===== src/rtl/imc_wb_host_loader.sv =====
// imc_wb_host_loader
// Flow-controlled Wishbone-side initiator for the IMC buffer interface.
// Write commands (IM/IB/WB) stream words from wr_* onto the IMC bus, one bus
// cycle per accepted word. Read commands (SA/OB) fetch entries from the IMC
// readback bus and present them on rd_* with a valid/ready handshake.
// Ports:
//   clk, reset                  clock and synchronous active-high reset
//   cmd_valid/cmd_ready         command handshake; cmd_op/cmd_base/cmd_count
//   wr_valid/wr_ready/wr_data   write-data stream
//   rd_valid/rd_ready/rd_data   readback stream, rd_last on the final entry
//   wbs_we_o/wb_addr_o/wb_data_o  registered IMC bus drive
//   wb_data_i                   IMC readback bus
//   busy, done, err             status (done/err are one-cycle pulses)
module imc_wb_host_loader #(
  parameter logic [7:0]  CODE_IM   = 8'h01,
  parameter logic [7:0]  CODE_IB   = 8'h02,
  parameter logic [7:0]  CODE_WB   = 8'h03,
  parameter logic [7:0]  CODE_SA   = 8'h04,
  parameter logic [7:0]  CODE_OB   = 8'h05,
  parameter logic [7:0]  CODE_IDLE = 8'h00,
  parameter int unsigned RD_LAT    = 1
) (
  input  logic        clk,
  input  logic        reset,
  input  logic        cmd_valid,
  output logic        cmd_ready,
  input  logic [2:0]  cmd_op,
  input  logic [5:0]  cmd_base,
  input  logic [6:0]  cmd_count,
  input  logic        wr_valid,
  output logic        wr_ready,
  input  logic [31:0] wr_data,
  output logic        rd_valid,
  input  logic        rd_ready,
  output logic [63:0] rd_data,
  output logic        rd_last,
  output logic        wbs_we_o,
  output logic [31:0] wb_addr_o,
  output logic [31:0] wb_data_o,
  input  logic [31:0] wb_data_i,
  output logic        busy,
  output logic        done,
  output logic        err
);

  typedef enum logic [2:0] {IDLE, WRITE, RD_ADDR, RD_WAIT, RD_OUT} state_t;

  localparam logic [1:0]  LAT       = 2'(RD_LAT);
  localparam logic [31:0] ADDR_IDLE = {CODE_IDLE, 24'h0};
  localparam logic [2:0]  SEL_OB_LO = 3'b001;
  localparam logic [2:0]  SEL_OB_HI = 3'b010;
  localparam logic [2:0]  SEL_SA    = 3'b100;

  state_t      state;
  logic [7:0]  code;
  logic        is_im;
  logic        is_ob;
  logic        hi_phase;
  logic [5:0]  idx;
  logic [6:0]  remaining;
  logic [1:0]  wait_cnt;
  logic [31:0] lo_word;

  logic [5:0]  idx_next;
  logic [7:0]  cmd_code;
  logic        cmd_im;
  logic        cmd_legal;
  logic [5:0]  cmd_idx;
  logic [2:0]  cmd_sel;

  function automatic logic [31:0] bus_addr(input logic [7:0] c, input logic [2:0] sel,
                                           input logic [5:0] i);
    return {c, 2'b00, sel, 13'b0, i};
  endfunction

  // Index wraps at the depth of the active buffer (64 for IM, 16 otherwise).
  assign idx_next = (idx + 6'd1) & (is_im ? 6'h3F : 6'h0F);

  always_comb begin
    cmd_code = CODE_IDLE;
    case (cmd_op)
      3'd0:    cmd_code = CODE_IM;
      3'd1:    cmd_code = CODE_IB;
      3'd2:    cmd_code = CODE_WB;
      3'd3:    cmd_code = CODE_SA;
      3'd4:    cmd_code = CODE_OB;
      default: cmd_code = CODE_IDLE;
    endcase
    cmd_im    = (cmd_op == 3'd0);
    cmd_legal = (cmd_op <= 3'd4) && (cmd_count != 7'd0) &&
                (cmd_count <= (cmd_im ? 7'd64 : 7'd16));
    cmd_idx   = cmd_im ? cmd_base : {2'b00, cmd_base[3:0]};
    cmd_sel   = (cmd_op == 3'd3) ? SEL_SA : SEL_OB_LO;
  end

  always_ff @(posedge clk) begin
    if (reset) begin
      state     <= IDLE;
      code      <= CODE_IDLE;
      is_im     <= 1'b0;
      is_ob     <= 1'b0;
      hi_phase  <= 1'b0;
      idx       <= '0;
      remaining <= '0;
      wait_cnt  <= '0;
      lo_word   <= '0;
      wbs_we_o  <= 1'b0;
      wb_addr_o <= ADDR_IDLE;
      wb_data_o <= '0;
      rd_valid  <= 1'b0;
      rd_data   <= '0;
      rd_last   <= 1'b0;
      wr_ready  <= 1'b0;
      busy      <= 1'b0;
      done      <= 1'b0;
      err       <= 1'b0;
      cmd_ready <= 1'b1;
    end else begin
      done <= 1'b0;
      err  <= 1'b0;
      case (state)
        IDLE: begin
          if (cmd_valid) begin
            if (!cmd_legal) begin
              err <= 1'b1;
            end else begin
              code      <= cmd_code;
              is_im     <= cmd_im;
              is_ob     <= (cmd_op == 3'd4);
              idx       <= cmd_idx;
              remaining <= cmd_count;
              busy      <= 1'b1;
              cmd_ready <= 1'b0;
              if (cmd_op <= 3'd2) begin
                state    <= WRITE;
                wr_ready <= 1'b1;
              end else begin
                state     <= RD_ADDR;
                hi_phase  <= 1'b0;
                wb_addr_o <= bus_addr(cmd_code, cmd_sel, cmd_idx);
              end
            end
          end
        end
        WRITE: begin
          if (remaining == 7'd0) begin
            // Last word's bus cycle has just been driven.
            wbs_we_o  <= 1'b0;
            wb_addr_o <= ADDR_IDLE;
            wb_data_o <= '0;
            done      <= 1'b1;
            busy      <= 1'b0;
            cmd_ready <= 1'b1;
            state     <= IDLE;
          end else if (wr_valid && wr_ready) begin
            wbs_we_o  <= 1'b1;
            wb_addr_o <= bus_addr(code, 3'b000, idx);
            wb_data_o <= is_im ? wr_data : {16'h0, wr_data[15:0]};
            idx       <= idx_next;
            remaining <= remaining - 7'd1;
            if (remaining == 7'd1) wr_ready <= 1'b0;
          end else begin
            wbs_we_o  <= 1'b0;
            wb_addr_o <= ADDR_IDLE;
            wb_data_o <= '0;
          end
        end
        RD_ADDR: begin
          state    <= RD_WAIT;
          wait_cnt <= 2'd1;
        end
        RD_WAIT: begin
          if (wait_cnt == LAT) begin
            if (is_ob && !hi_phase) begin
              lo_word   <= wb_data_i;
              hi_phase  <= 1'b1;
              wb_addr_o <= bus_addr(code, SEL_OB_HI, idx);
              state     <= RD_ADDR;
            end else begin
              rd_data   <= is_ob ? {wb_data_i, lo_word} : {48'h0, wb_data_i[15:0]};
              rd_valid  <= 1'b1;
              rd_last   <= (remaining == 7'd1);
              wb_addr_o <= ADDR_IDLE;
              state     <= RD_OUT;
            end
          end else begin
            wait_cnt <= wait_cnt + 2'd1;
          end
        end
        RD_OUT: begin
          if (rd_ready) begin
            rd_valid  <= 1'b0;
            rd_last   <= 1'b0;
            idx       <= idx_next;
            remaining <= remaining - 7'd1;
            if (remaining == 7'd1) begin
              done      <= 1'b1;
              busy      <= 1'b0;
              cmd_ready <= 1'b1;
              state     <= IDLE;
            end else begin
              hi_phase  <= 1'b0;
              wb_addr_o <= bus_addr(code, is_ob ? SEL_OB_LO : SEL_SA, idx_next);
              state     <= RD_ADDR;
            end
          end
        end
        default: state <= IDLE;
      endcase
    end
  end

endmodule


===== config.mk =====
export PLATFORM = ihp-sg13g2
export DESIGN_NAME = imc_wb_host_loader
export DESIGN_NICKNAME = d
export VERILOG_FILES = /design/src/rtl/imc_wb_host_loader.sv
export SDC_FILE = /design/constraint.sdc
export NUM_CORES = 1
export LEC_CHECK = 0
export ABC_AREA = 1
export BUFFER_PORTS_ARGS = -buffer_cell sg13g2_buf_2
export CORE_MARGIN = 17
export CORE_UTILIZATION = 50
export CTS_BUF_LIST = sg13g2_buf_4 sg13g2_buf_8 sg13g2_buf_16
export CTS_CLUSTER_SIZE = 7
export DETAILED_ROUTE_END_ITERATION = 8
export HOLD_SLACK_MARGIN = 0.1
export PLACE_DENSITY = 0.89
export SYNTH_ARGS = -nofsm -noshare
export SYNTH_HDL_FRONTEND = slang
export SYNTH_SLANG_ARGS = --single-unit

===== constraint.sdc =====
create_clock -name clk -period 3.1 [get_ports clk]
set_clock_uncertainty 0.1 [all_clocks]
set_input_delay 0.31 -clock clk [delete_from_list [all_inputs] [get_ports clk]]
set_output_delay 0.31 -clock clk [all_outputs]
set_load 0.005 [all_outputs]

==> results of run 1 <==
[sequential cells by signal, summed over array words and instances (netlist names)]
name       cells
is_im          1
done           1
wait_cnt       2
state          3
wbs_we_o       1
busy           1
lo_word       32
cmd_ready      1
code           3
is_ob          1
wr_ready       1
hi_phase       1
idx            6
wb_addr_o     12
wb_data_o     32
rd_last        1
err            1
rd_data       64
remaining      7
rd_valid       1
[logic make-up after synthesis]
kind of cell | Yosys count | share of synthesized area, %
simple gates | 361 | 20.4
compound gates | 253 | 15.8
flops | 172 | 55.7
buf+inv | 163 | 7.62
xor+xnor | 4 | 0.384
other cells | 2 | 0.0960
[synth_stat cells]
master,instances
a221oi_1,3
nand3b_1,3
nor2b_2,11
nand2_1,51
dfrbpq_1,172
nand3_1,22
nor2_2,5
nand2b_2,10
a21oi_2,1
and2_1,2
nor3_1,65
inv_4,1
buf_4,4
buf_1,64
a22oi_1,37
nor2_1,136
o21ai_1,63
nor2b_1,36
nand2b_1,10
inv_2,5
tielo,1
nand2_2,6
buf_8,2
xor2_1,1
nor4_1,1
xnor2_1,3
inv_1,70
nor3_2,3
a21oi_1,149
buf_2,17
tiehi,1
[area by class of cell]
type	instances	area, um^2	area share (%)
sequential	172	8430	40.0
multi-input combinational	618	5530	26.3
clock inverter	12	65.3	0.310
timing repair buffer	366	3700	17.6
clock buffer	49	1500	7.15
inverter	76	428	2.03
tie	192	1390	6.62
[timing repair]
| action | 4_1_cts | 5_1_grt |
|---|---|---|
| setup endpoints to repair | 0 | 0 |
| endpoints found under the hold margin | 100 | 6 |
| setup buffers | 0 | 0 |
| gates resized for setup | 0 | 0 |
| hold buffers | 69 | 6 |
[through the flow]
stage / total power, mW / hold slack [ns] / util [%] / std cells
floorplan: 3.29 / 0.160 / - / 1145
global placement: 3.38 / 0.171 / 61.9 / 1349
detailed placement: 3.38 / 0.177 / 61.9 / 1349
CTS: 5.70 / 0.100 / 71.1 / 1479
global route: 5.87 / 0.114 / 71.4 / 1485
finish: 5.71 / 0.147 / 71.4 / 1485
[power breakdown]
part	switching [mW]	internal (mW)	total [mW]
clock	0.738	1.54	2.28
combinational	0.195	0.168	0.363
sequential	0.0192	3.05	3.07
[worst min path at each step]
stage | startpoint | to | slack [ns] | depth (start not counted)
2_1_floorplan | wait_cnt[1] | wait_cnt[1] | 0.16 | 2
3_3_place_gp | wait_cnt[1] | wait_cnt[1] | 0.17 | 2
3_5_place_dp | wait_cnt[1] | wait_cnt[1] | 0.18 | 2
4_1_cts | cmd_op[2] | is_im | 0.10 | 4
5_1_grt | cmd_count[5] | remaining[5] | 0.11 | 4
6_report | cmd_base[3] | idx[3] | 0.15 | 4
[routing by layer]
layer | vias up | GRT usage (%) | routed length, um
Metal1 | 4167 | - | -
Metal2 | 3819 | 31.1 | 20400
Metal3 | 363 | 15.4 | 14200
Metal4 | 9 | 1.24 | 2990
Metal5 | - | 0 | 60
[worst max-delay path, delay by kind of cell]
kind | cells | cell delay, ns
compound gates | 1 | 0.11
buf+inv | 5 | 1.20
simple gates | 9 | 0.77
==> results.md, run 1 <==
* Layout cell share with drive strength beyond 1 at approximately a fifth
* Worst path required time at roughly 3.3 ns
* Largest stage delay on the critical path at about 0.40 ns
* Worst-path maximum fanout at 7
* Synth area leaders: dfrbpq_1 56%, a21oi_1 8.9%, nor2_1 6.5%
* Syn_area_per_cell at 15.8 um^2
* Slew Limit Fails at 0
* Status: finished with violations
* Pin count of the biggest net entering global routing at 17
* Die X at between 200 and 250 um
* HP Class: in2reg
* Post-synthesis sequential area ratio at 55.7%
* Distinct cells, synth at 31
* Drt total wl at 37600 um
* Worst reg2reg path endpoint: rd_data[47]
* Routed wire per std cell at 25.3 um
* Drt first pass iters at 5
* Max-fanout violation count at 1
* Fin crit period at around 2.3 ns
* Achievable Freq at about 440 MHz
* R2R setup slack at 1.10 ns
* Cell Area, Synth at around 15000 um^2
* # nets final at 1560
* Area share of the largest cell type after synthesis at ~56%
* Final setup margin at approximately 0.85 ns
* Antenna cells at 0
* Crit path DAT at about 2.4 ns
* Failing checks: fanout limit
* Clock sink count at between 150 and 200
* Max-cap viol count at 0
* Tap cell count at 0
* H-tree Lvls at 5
* Io pins at about 220
* Crit. End Element: register
* Yosys top cell by area: dfrbpq_1
* Slew @ Worst Pin at around 0.36 ns
* First-pass GRT wire length at approximately 57000 um
* CP cell instances: dlygate4sd3_1 -> buf_2 -> nor2_2 -> dlygate4sd3_1 -> nand2_2 -> nand2_1 -> nand2_1 -> nand2_1 -> nand2_2 -> a21oi_2 -> nand3_1 -> buf_1 -> buf_1 -> nor2_1 -> nor3_1
* ANT nets after route at 0
* Fill count at 1250
* Critical path launch point type: primary input
* Tcrit/Tclk final at between 70% and 80%
* Gpl congestion at 0.551
* Via density at 5.63
* Gr usage total at between 10% and 20%
* Setup TNS at 0 ns
* #FFs+latches synth at approximately 170
* Commonest non-fill, non-tap cell in the layout: buf_2
* Final Hold Fails at 0
* DR vias at ~8400
* Port-buffer cells at 200
* Post-DP HPWL at ~27000 um
* Critical Path Sink: idx[2]
* Synth-to-layout area growth at 39.2%
* Longest Clk Path Bufs at 3
* Slowest cell on crit path: dlygate4sd3_1
* Critical path launch point: cmd_op[0]
* Slew HR at 85.8%
* Worst-path clk slew at about 0.03 ns
* Core area at roughly 30000 um^2
* Most frequent cell on the critical path: nand2_1
* Leak Pwr at between 600 and 700 nW
* Initial antenna violation count at 0
* Row cnt at 45
* Die extent in y at slightly above 200 um
* Vias in the first global route at a little over 8000
* Post-Layout Inst Area at ~21000 um^2
* Placed Area at 18200 um^2
* R2R cell count at 14
* Pwr per Cell Area at 272 nW/um^2
* Crit path kind: in2reg
* CTS tree: built
* CTS root buffer: buf_8
* Gate Count Post-Synth at 955
* Later-pin clock latency in the skew report at between 0.3 and 0.4 ns
* Drt initial violations at 521
* CTS Buf Count at 49
* Most frequent cells in the layout: 200 x buf_2, 172 x dfrbpq_1, 172 x tiehi
* Synthesis Warnings at 1
* Die Area at around 43000 um^2
* Starting density of the core at between 50 and 60%
* Final global-route overflow total at 0
* Remaining DRCs at 0
* Final setup fails at 0
* Setup WS pre-CTS at approximately 1.2 ns
* Largest vdd supply drop at 0.00327 V
* Unrepaired setup endpoints after global routing: no
* RR Startpoint: state[0]
No activity file was read; power rests on OpenSTA's default activity.
==> inputs of run 2 (changes only) <==
- CORE_UTILIZATION: 50 -> 49
- PLACE_DENSITY: 0.89 -> 0.9
- clock period: 3.1 -> 1.85 ns (I/O delays scaled with it)
==> run 2 against run 1 <==
  * Utilization up 0.66 points
  * Cell count up 2.5%
  * Combinational power up 77%
  * Via count up 5.6%
  * The flow still finishes with violations (fanout limit)
  * Non-clock buffer count up 37
  * First-iteration DRC count up 53%
  * Cell area up 2.0%
  * Critical path depth down 5
  * Setup slack worse by 0.77 ns
==> results.md, run 2 (same netlist as run 1, synthesis figures left out) <==
* Flop pwr share at 53.5% (-0.2 points)
* Largest register by flop count: rd_data
* Final Hold Fails at 0 (unchanged)
* Most frequent cells in the layout: 211 x buf_2, 172 x dfrbpq_1, 172 x tiehi
* Via density at 5.80 (+3.0%)
* Die X at 210 um (+0.85%)
* Crit path DAT at 1.91 ns (-0.50 ns)
* Worst-path clk slew at 0.03 ns (about the same)
* Routed wire per std cell at 26.3 um (+3.9%)
* CTS root buffer: buf_8
* Antenna cells at 0 (unchanged)
* Largest vdd supply drop at 0.0175 V (+440%)
* Worst-path maximum fanout at 6 (-1)
* DR vias at 8826 (+5.6%)
* Leading registers by flop count: rd_data x64, lo_word x32, wb_data_o x32
* Final core occ at 72.1% (+0.66 points)
* DR WL Metal3 at 14200 um (+0.14%)
* Drt first pass iters at 5 (unchanged)
* Die extent in y at 210 um (+0.85%)
* CTS tree: built
* Critical path launch point type: register
* First-pass GRT wire length at 60500 um (+6.2%)
* Gate power share at 6.7% (+0.3 points)
* Commonest non-fill, non-tap cell in the layout: buf_2
* Port-buffer cells at 200 (unchanged)
* Worst path required time at 1.99 ns (-1.26 ns)
* Slew Limit Fails at 0 (unchanged)
* Die Area at 44000 um^2 (+1.7%)
* Gpl congestion at 0.528 (-4.0%)
* Max-cap viol count at 0 (unchanged)
* Max-fanout violation count at 1 (unchanged)
* Gr usage total at 11.8% (+0.36 points)
* Longest Clk Path Bufs at 3 (unchanged)
* Fin crit period at around 1.8 ns
* Post-DP HPWL at 27200 um (+1.6%)
* H-tree Lvls at 5 (unchanged)
* CTS Buf Count at 49 (unchanged)
* Layout cell share with drive strength beyond 1 at 20.0% (+0.38 points)
* Status: finished with violations
* Final setup margin at 0.0776 ns (-0.770 ns)
* Later-pin clock latency in the skew report at 0.38 ns (about the same)
* Io pins at 221 (unchanged)
* R2R setup slack at 0.08 ns (-1.02 ns)
* Vias in the first global route at 8553 (+4.2%)
* Setup WS pre-CTS at 0.122 ns (-1.05 ns)
* WL Metal2 at 22400 um (+10%)
* HP Class: in2reg
* Row cnt at 45 (unchanged)
* Final setup fails at 0 (unchanged)
* Tap cell count at 0 (unchanged)
* Failing checks: fanout limit
* Pwr per Cell Area at 448 nW/um^2 (+65%)
* Clock network fraction of design power at 39.8% (about the same)
* Number of flip-flops in the largest register at 64 (unchanged)
* Setup TNS at 0 ns (unchanged)
* Tcrit/Tclk final at between 90 and 100%
* Switch Pwr at 1.62 mW (+71%)
* Remaining DRCs at 0 (unchanged)
* Crit. End Element: register
* Metal4 Wirelength at 3360 um (+12%)
* Synth-to-layout area growth at 42.0%
* Pin count of the biggest net entering global routing at 17 (unchanged)
* Slew @ Worst Pin at 0.329 ns (-0.0285 ns)
* Achievable Freq at about 560 MHz
* Drt initial violations at 795 (+53%)
* Final global-route overflow total at 0 (unchanged)
* Core area at 29800 um^2 (+1.1%)
* Switching Fraction at 16.9% (+0.22 points)
* Starting density of the core at 50.7% (-0.56 points)
* Clock sink count at 172 (unchanged)
* Crit path kind: reg2reg
* # nets final at 1597 (+2.4%)
* Leak Pwr at 702 nW (+0.47%)
* P_int at 8.00 mW (+68%)
* Initial antenna violation count at 0 (unchanged)
* Slew HR at 86.9% (+1.1 points)
* ANT nets after route at 0 (unchanged)
* Drt total wl at 40000 um (+6.4%)
-- run 2: cell types whose count changed in the layout (fill, tap and decap cells not counted) --
cell and delta:
dlygate4sd3_1 +14, buf_1 +11, nor3_2 +1, buf_4 +1, nor3_1 -1, buf_2 +11
-- run 2: timing repair --
action                                  CTS  global route
setup buffers                             0            12
hold buffers                             89             0
resized for setup                         0             5
endpoints found under the setup margin    0            12
endpoints found under the hold margin   138             0
-- run 2: routing by layer --
metal,global-route usage (%),share of wire [%]
Metal5,0,0.14
Metal4,1.41,8.4
Metal3,15.0,35
Metal2,33.3,56
-- run 2: power groups by stage --
stage / clock network [mW] / registers [mW] / logic [mW]
CTS: 3.83 / 5.14 / 0.609
global route: 4.01 / 5.15 / 0.702
floorplan: 0 / 5.18 / 0.334
detailed placement: 0 / 5.19 / 0.490
finish: 3.83 / 5.15 / 0.644
global placement: 0 / 5.18 / 0.477
-- run 2: critical path, cell delays in order (launching register included) --
cell	delay [ns]
dfrbpq_1	0.25
nor2_2	0.08
nand2_1	0.07
nor2_1	0.08
nor2_1	0.09
inv_2	0.06
nor3_2	0.18
buf_1	0.14
a22oi_1	0.07
nor2_1	0.09
dlygate4sd3_1	0.42
-- run 2: worst paths after layout --
kind,startpoint,endpoint,depth (start not counted)
setup / recovery,remaining[0],wb_data_o[19],10
hold / removal,wr_valid,wbs_we_o,7
setup reg to reg,remaining[0],wb_data_o[19],10
hold reg to reg,lo_word[17],lo_word[17],2
-- run 2: layout make-up --
type / instances / area (um^2)
timing repair buffer: 403 / 4120
tie: 192 / 1390
fill: 1248 / 8330
sequential: 172 / 8430
multi-input combinational: 618 / 5530
clock inverter: 12 / 65.3
inverter: 76 / 428
clock buffer: 49 / 1500
-- run 2: metrics by stage --
stage               power, mW  cell area (um^2)  cells  hold slack (ns)
finish                   9.62             21500   1522            0.159
global route             9.86             21500   1522            0.147
floorplan                5.51             16500   1145            0.160
global placement         5.66             18300   1360            0.170
CTS                      9.58             21400   1510            0.112
detailed placement       5.68             18300   1360            0.178
==> inputs of run 3 (changes only) <==
- SETUP_SLACK_MARGIN: not set -> 0.1
==> run 3 against run 2 <==
  * The run still ends with fanout limit unresolved
  * Critical path depth up 6
  * Routed wire length up 0.56%
  * Hold slack better by 0.022 ns
  * Sequential power about the same
  * Clock power about the same
  * Cell area up 0.13%
==> results.md, run 3 (same netlist as run 1, synthesis figures left out) <==
* Starting density of the core at 50.7% (unchanged)
* Worst reg2reg path endpoint: wb_data_o[2]
* Worst-path clk slew at 0.03 ns (about the same)
* Post-DP HPWL at 27200 um (unchanged)
* R2R cell count at 10 (unchanged)
* Crit path DAT at 1.86 ns (-0.05 ns)
* Achievable Freq at 585 MHz (+3.7%)
* Worst path required time at 2.00 ns (about the same)
* Io pins at 221 (unchanged)
* Max-fanout violation count at 1 (unchanged)
* Drt first pass iters at 5 (unchanged)
* Max-cap viol count at 0 (unchanged)
* Later-pin clock latency in the skew report at 0.38 ns (about the same)
* Setup TNS at 0 ns (unchanged)
* Hold-critical path endpoint: wbs_we_o
* Layout cell share with drive strength beyond 1 at 20.9% (+0.93 points)
* Longest Clk Path Bufs at 3 (unchanged)
* CTS Buf Count at 49 (unchanged)
* Leak Pwr at 702 nW (about the same)
* Core area at 29800 um^2 (unchanged)
* Row cnt at 45 (unchanged)
* Die X at 210 um (unchanged)
* Die Area at 44000 um^2 (unchanged)
* DR vias at 8818 (-0.091%)
* WL Metal2 at 22700 um (+1.0%)
* Commonest non-fill, non-tap cell in the layout: buf_2
* H-tree Lvls at 5 (unchanged)
* Most frequent cells in the layout: 218 x buf_2, 172 x tiehi, 171 x dfrbpq_1
* Worst-path maximum fanout at 7 (+1)
* Gpl congestion at 0.528 (unchanged)
* Pin count of the biggest net entering global routing at 17 (unchanged)
* Worst hold start: wr_valid
* Worst hold stages at 7 (unchanged)
* Pwr per Cell Area at 448 nW/um^2 (about the same)
* Crit path kind: in2reg
* Synth-to-layout area growth at 42.2%
* Via density at 5.80 (about the same)
* Fill count at 1245 (-0.24%)
* Slew @ Worst Pin at 0.345 ns (+0.0162 ns)
* Gr usage total at 11.9% (+0.022 points)
* Number of flip-flops in the largest register at 64 (unchanged)
* Drt initial violations at 761 (-4.3%)
* Largest vdd supply drop at 0.0176 V (+0.26%)
* Slowest cell on crit path: dlygate4sd3_1
* Crit path depth at 16 (+6)
* Slew HR at 86.3% (-0.65 points)
* Metal4 Wirelength at 3430 um (+1.9%)
* Slew Limit Fails at 0 (unchanged)
* Status: finished with violations
* Initial antenna violation count at 0 (unchanged)
* ANT nets after route at 0 (unchanged)
* CP cell instances: dlygate4sd3_1 -> buf_2 -> nor3_2 -> nand3_1 -> nand2_1 -> nand2_1 -> nand2_2 -> nand2_2 -> nand2_2 -> nand3_1 -> nor2b_2 -> buf_1 -> buf_2 -> nand3_1 -> nand2_1 -> nor2b_1
* Largest stage delay on the critical path at 0.37 ns (-0.05 ns)
* Final Hold Fails at 0 (unchanged)
* Clock sink count at 172 (unchanged)
* Fin crit period at 1.71 ns (-0.0637 ns)
* # nets final at 1596 (-0.063%)
* Tap cell count at 0 (unchanged)
* RR Startpoint: remaining[1]
* Leading registers by flop count: rd_data x64, lo_word x32, wb_data_o x32
* CP top delay family: simple AND/OR/NAND/NOR gates
* Unrepaired setup endpoints after global routing: yes
* Port-buffer cells at 200 (unchanged)
* Remaining DRCs at 0 (unchanged)
* CTS tree: built
* Critical path launch point type: primary input
* Routed wire per std cell at 26.5 um (+0.62%)
* Final setup fails at 0 (unchanged)
* Crit. End Element: register
* Die extent in y at 210 um (unchanged)
* Vias in the first global route at 8541 (-0.14%)
* Buf+Inv Stages, Crit Path at 4 (+1)
* Cell Count, Final, Fillers Out at 1521 (-0.066%)
* Drt total wl at 40300 um (+0.56%)
* HP Class: in2reg
* CTS root buffer: buf_8
* Tcrit/Tclk final at 92.4% (-3.4 points)
* Final global-route overflow total at 0 (unchanged)
* Failing checks: fanout limit
* Placed Cells at 1360 (unchanged)
* Largest register by flop count: rd_data
* R2R setup slack at 0.20 ns (+0.12 ns)
* DR WL Metal3 at 14200 um (-0.13%)
* First-pass GRT wire length at 60500 um (about the same)
* Antenna cells at 0 (unchanged)
[run 3: cell count changes in the layout (fill, tap and decap cells not counted)]
cell and delta:
dlygate4sd3_1 -1, nor2_2 +3, dfrbpq_1 -1, nand2_1 -1, nand2_2 +1, buf_4 +2
nor2_1 -3, dfrbpq_2 +1, buf_2 +7, buf_1 -9
[run 3: final cells by class]
class	count	area (um^2)	share of cell area [%]
clock buffer	49	1500	7.00
clock inverter	12	65.3	0.304
inverter	76	428	1.99
multi-input combinational	618	5550	25.8
sequential	172	8430	39.2
tie	192	1390	6.48
timing repair buffer	402	4130	19.2
[run 3: worst max-delay path by stage]
stage | to | from | slack, ns
2_1_floorplan | wb_addr_o[1] | cmd_count[2] | 0.52
3_3_place_gp | wb_addr_o[26] | cmd_count[2] | 0.22
3_5_place_dp | wb_addr_o[26] | cmd_count[2] | 0.12
4_1_cts | wb_addr_o[26] | cmd_count[2] | 0.13
5_1_grt | wb_addr_o[0] | remaining[0] | 0.05
6_report | wb_addr_o[0] | cmd_count[0] | 0.14
[run 3: per-layer routing]
layer,vias up,GRT usage (%),part of all wire [%]
Metal5,-,0,0
Metal4,2,1.56,8.5
Metal3,466,15.0,35
Metal2,4117,33.3,56
Metal1,4233,-,-
[run 3: power breakdown]
part	internal, mW	switching [mW]
combinational	0.304	0.349
sequential	5.11	0.0322
clock	2.58	1.25
[run 3: worst register-to-register path: stages, from the launching register on]
cell and delay (ns):
dfrbpq_1 0.23, nor2_2 0.07, nand2_1 0.08, nor2_2 0.07, nor2_1 0.09, inv_2 0.06, nor2_2 0.12, buf_2 0.14
a22oi_1 0.08, nor2_2 0.09, dlygate4sd3_1 0.39
[run 3: timing repair]
action                                  4_1_cts  5_1_grt
hold buffers                                 88        0
hold endpoints to repair                    138        0
setup buffers                                 0       12
endpoints found under the setup margin        0       58
resized for setup                             0       19
[run 3: per-stage QoR]
step	utilization, %	worst slack (ns)	hold WS (ns)	area (um^2)	power, mW
after floorplan	-	0.521	0.160	16500	5.51
after global placement	61.6	0.216	0.170	18300	5.66
after detailed placement	61.6	0.122	0.178	18300	5.68
after CTS	71.7	0.129	0.112	21400	9.58
after global routing	72.1	0.0474	0.180	21500	9.87
final	72.1	0.141	0.181	21500	9.63
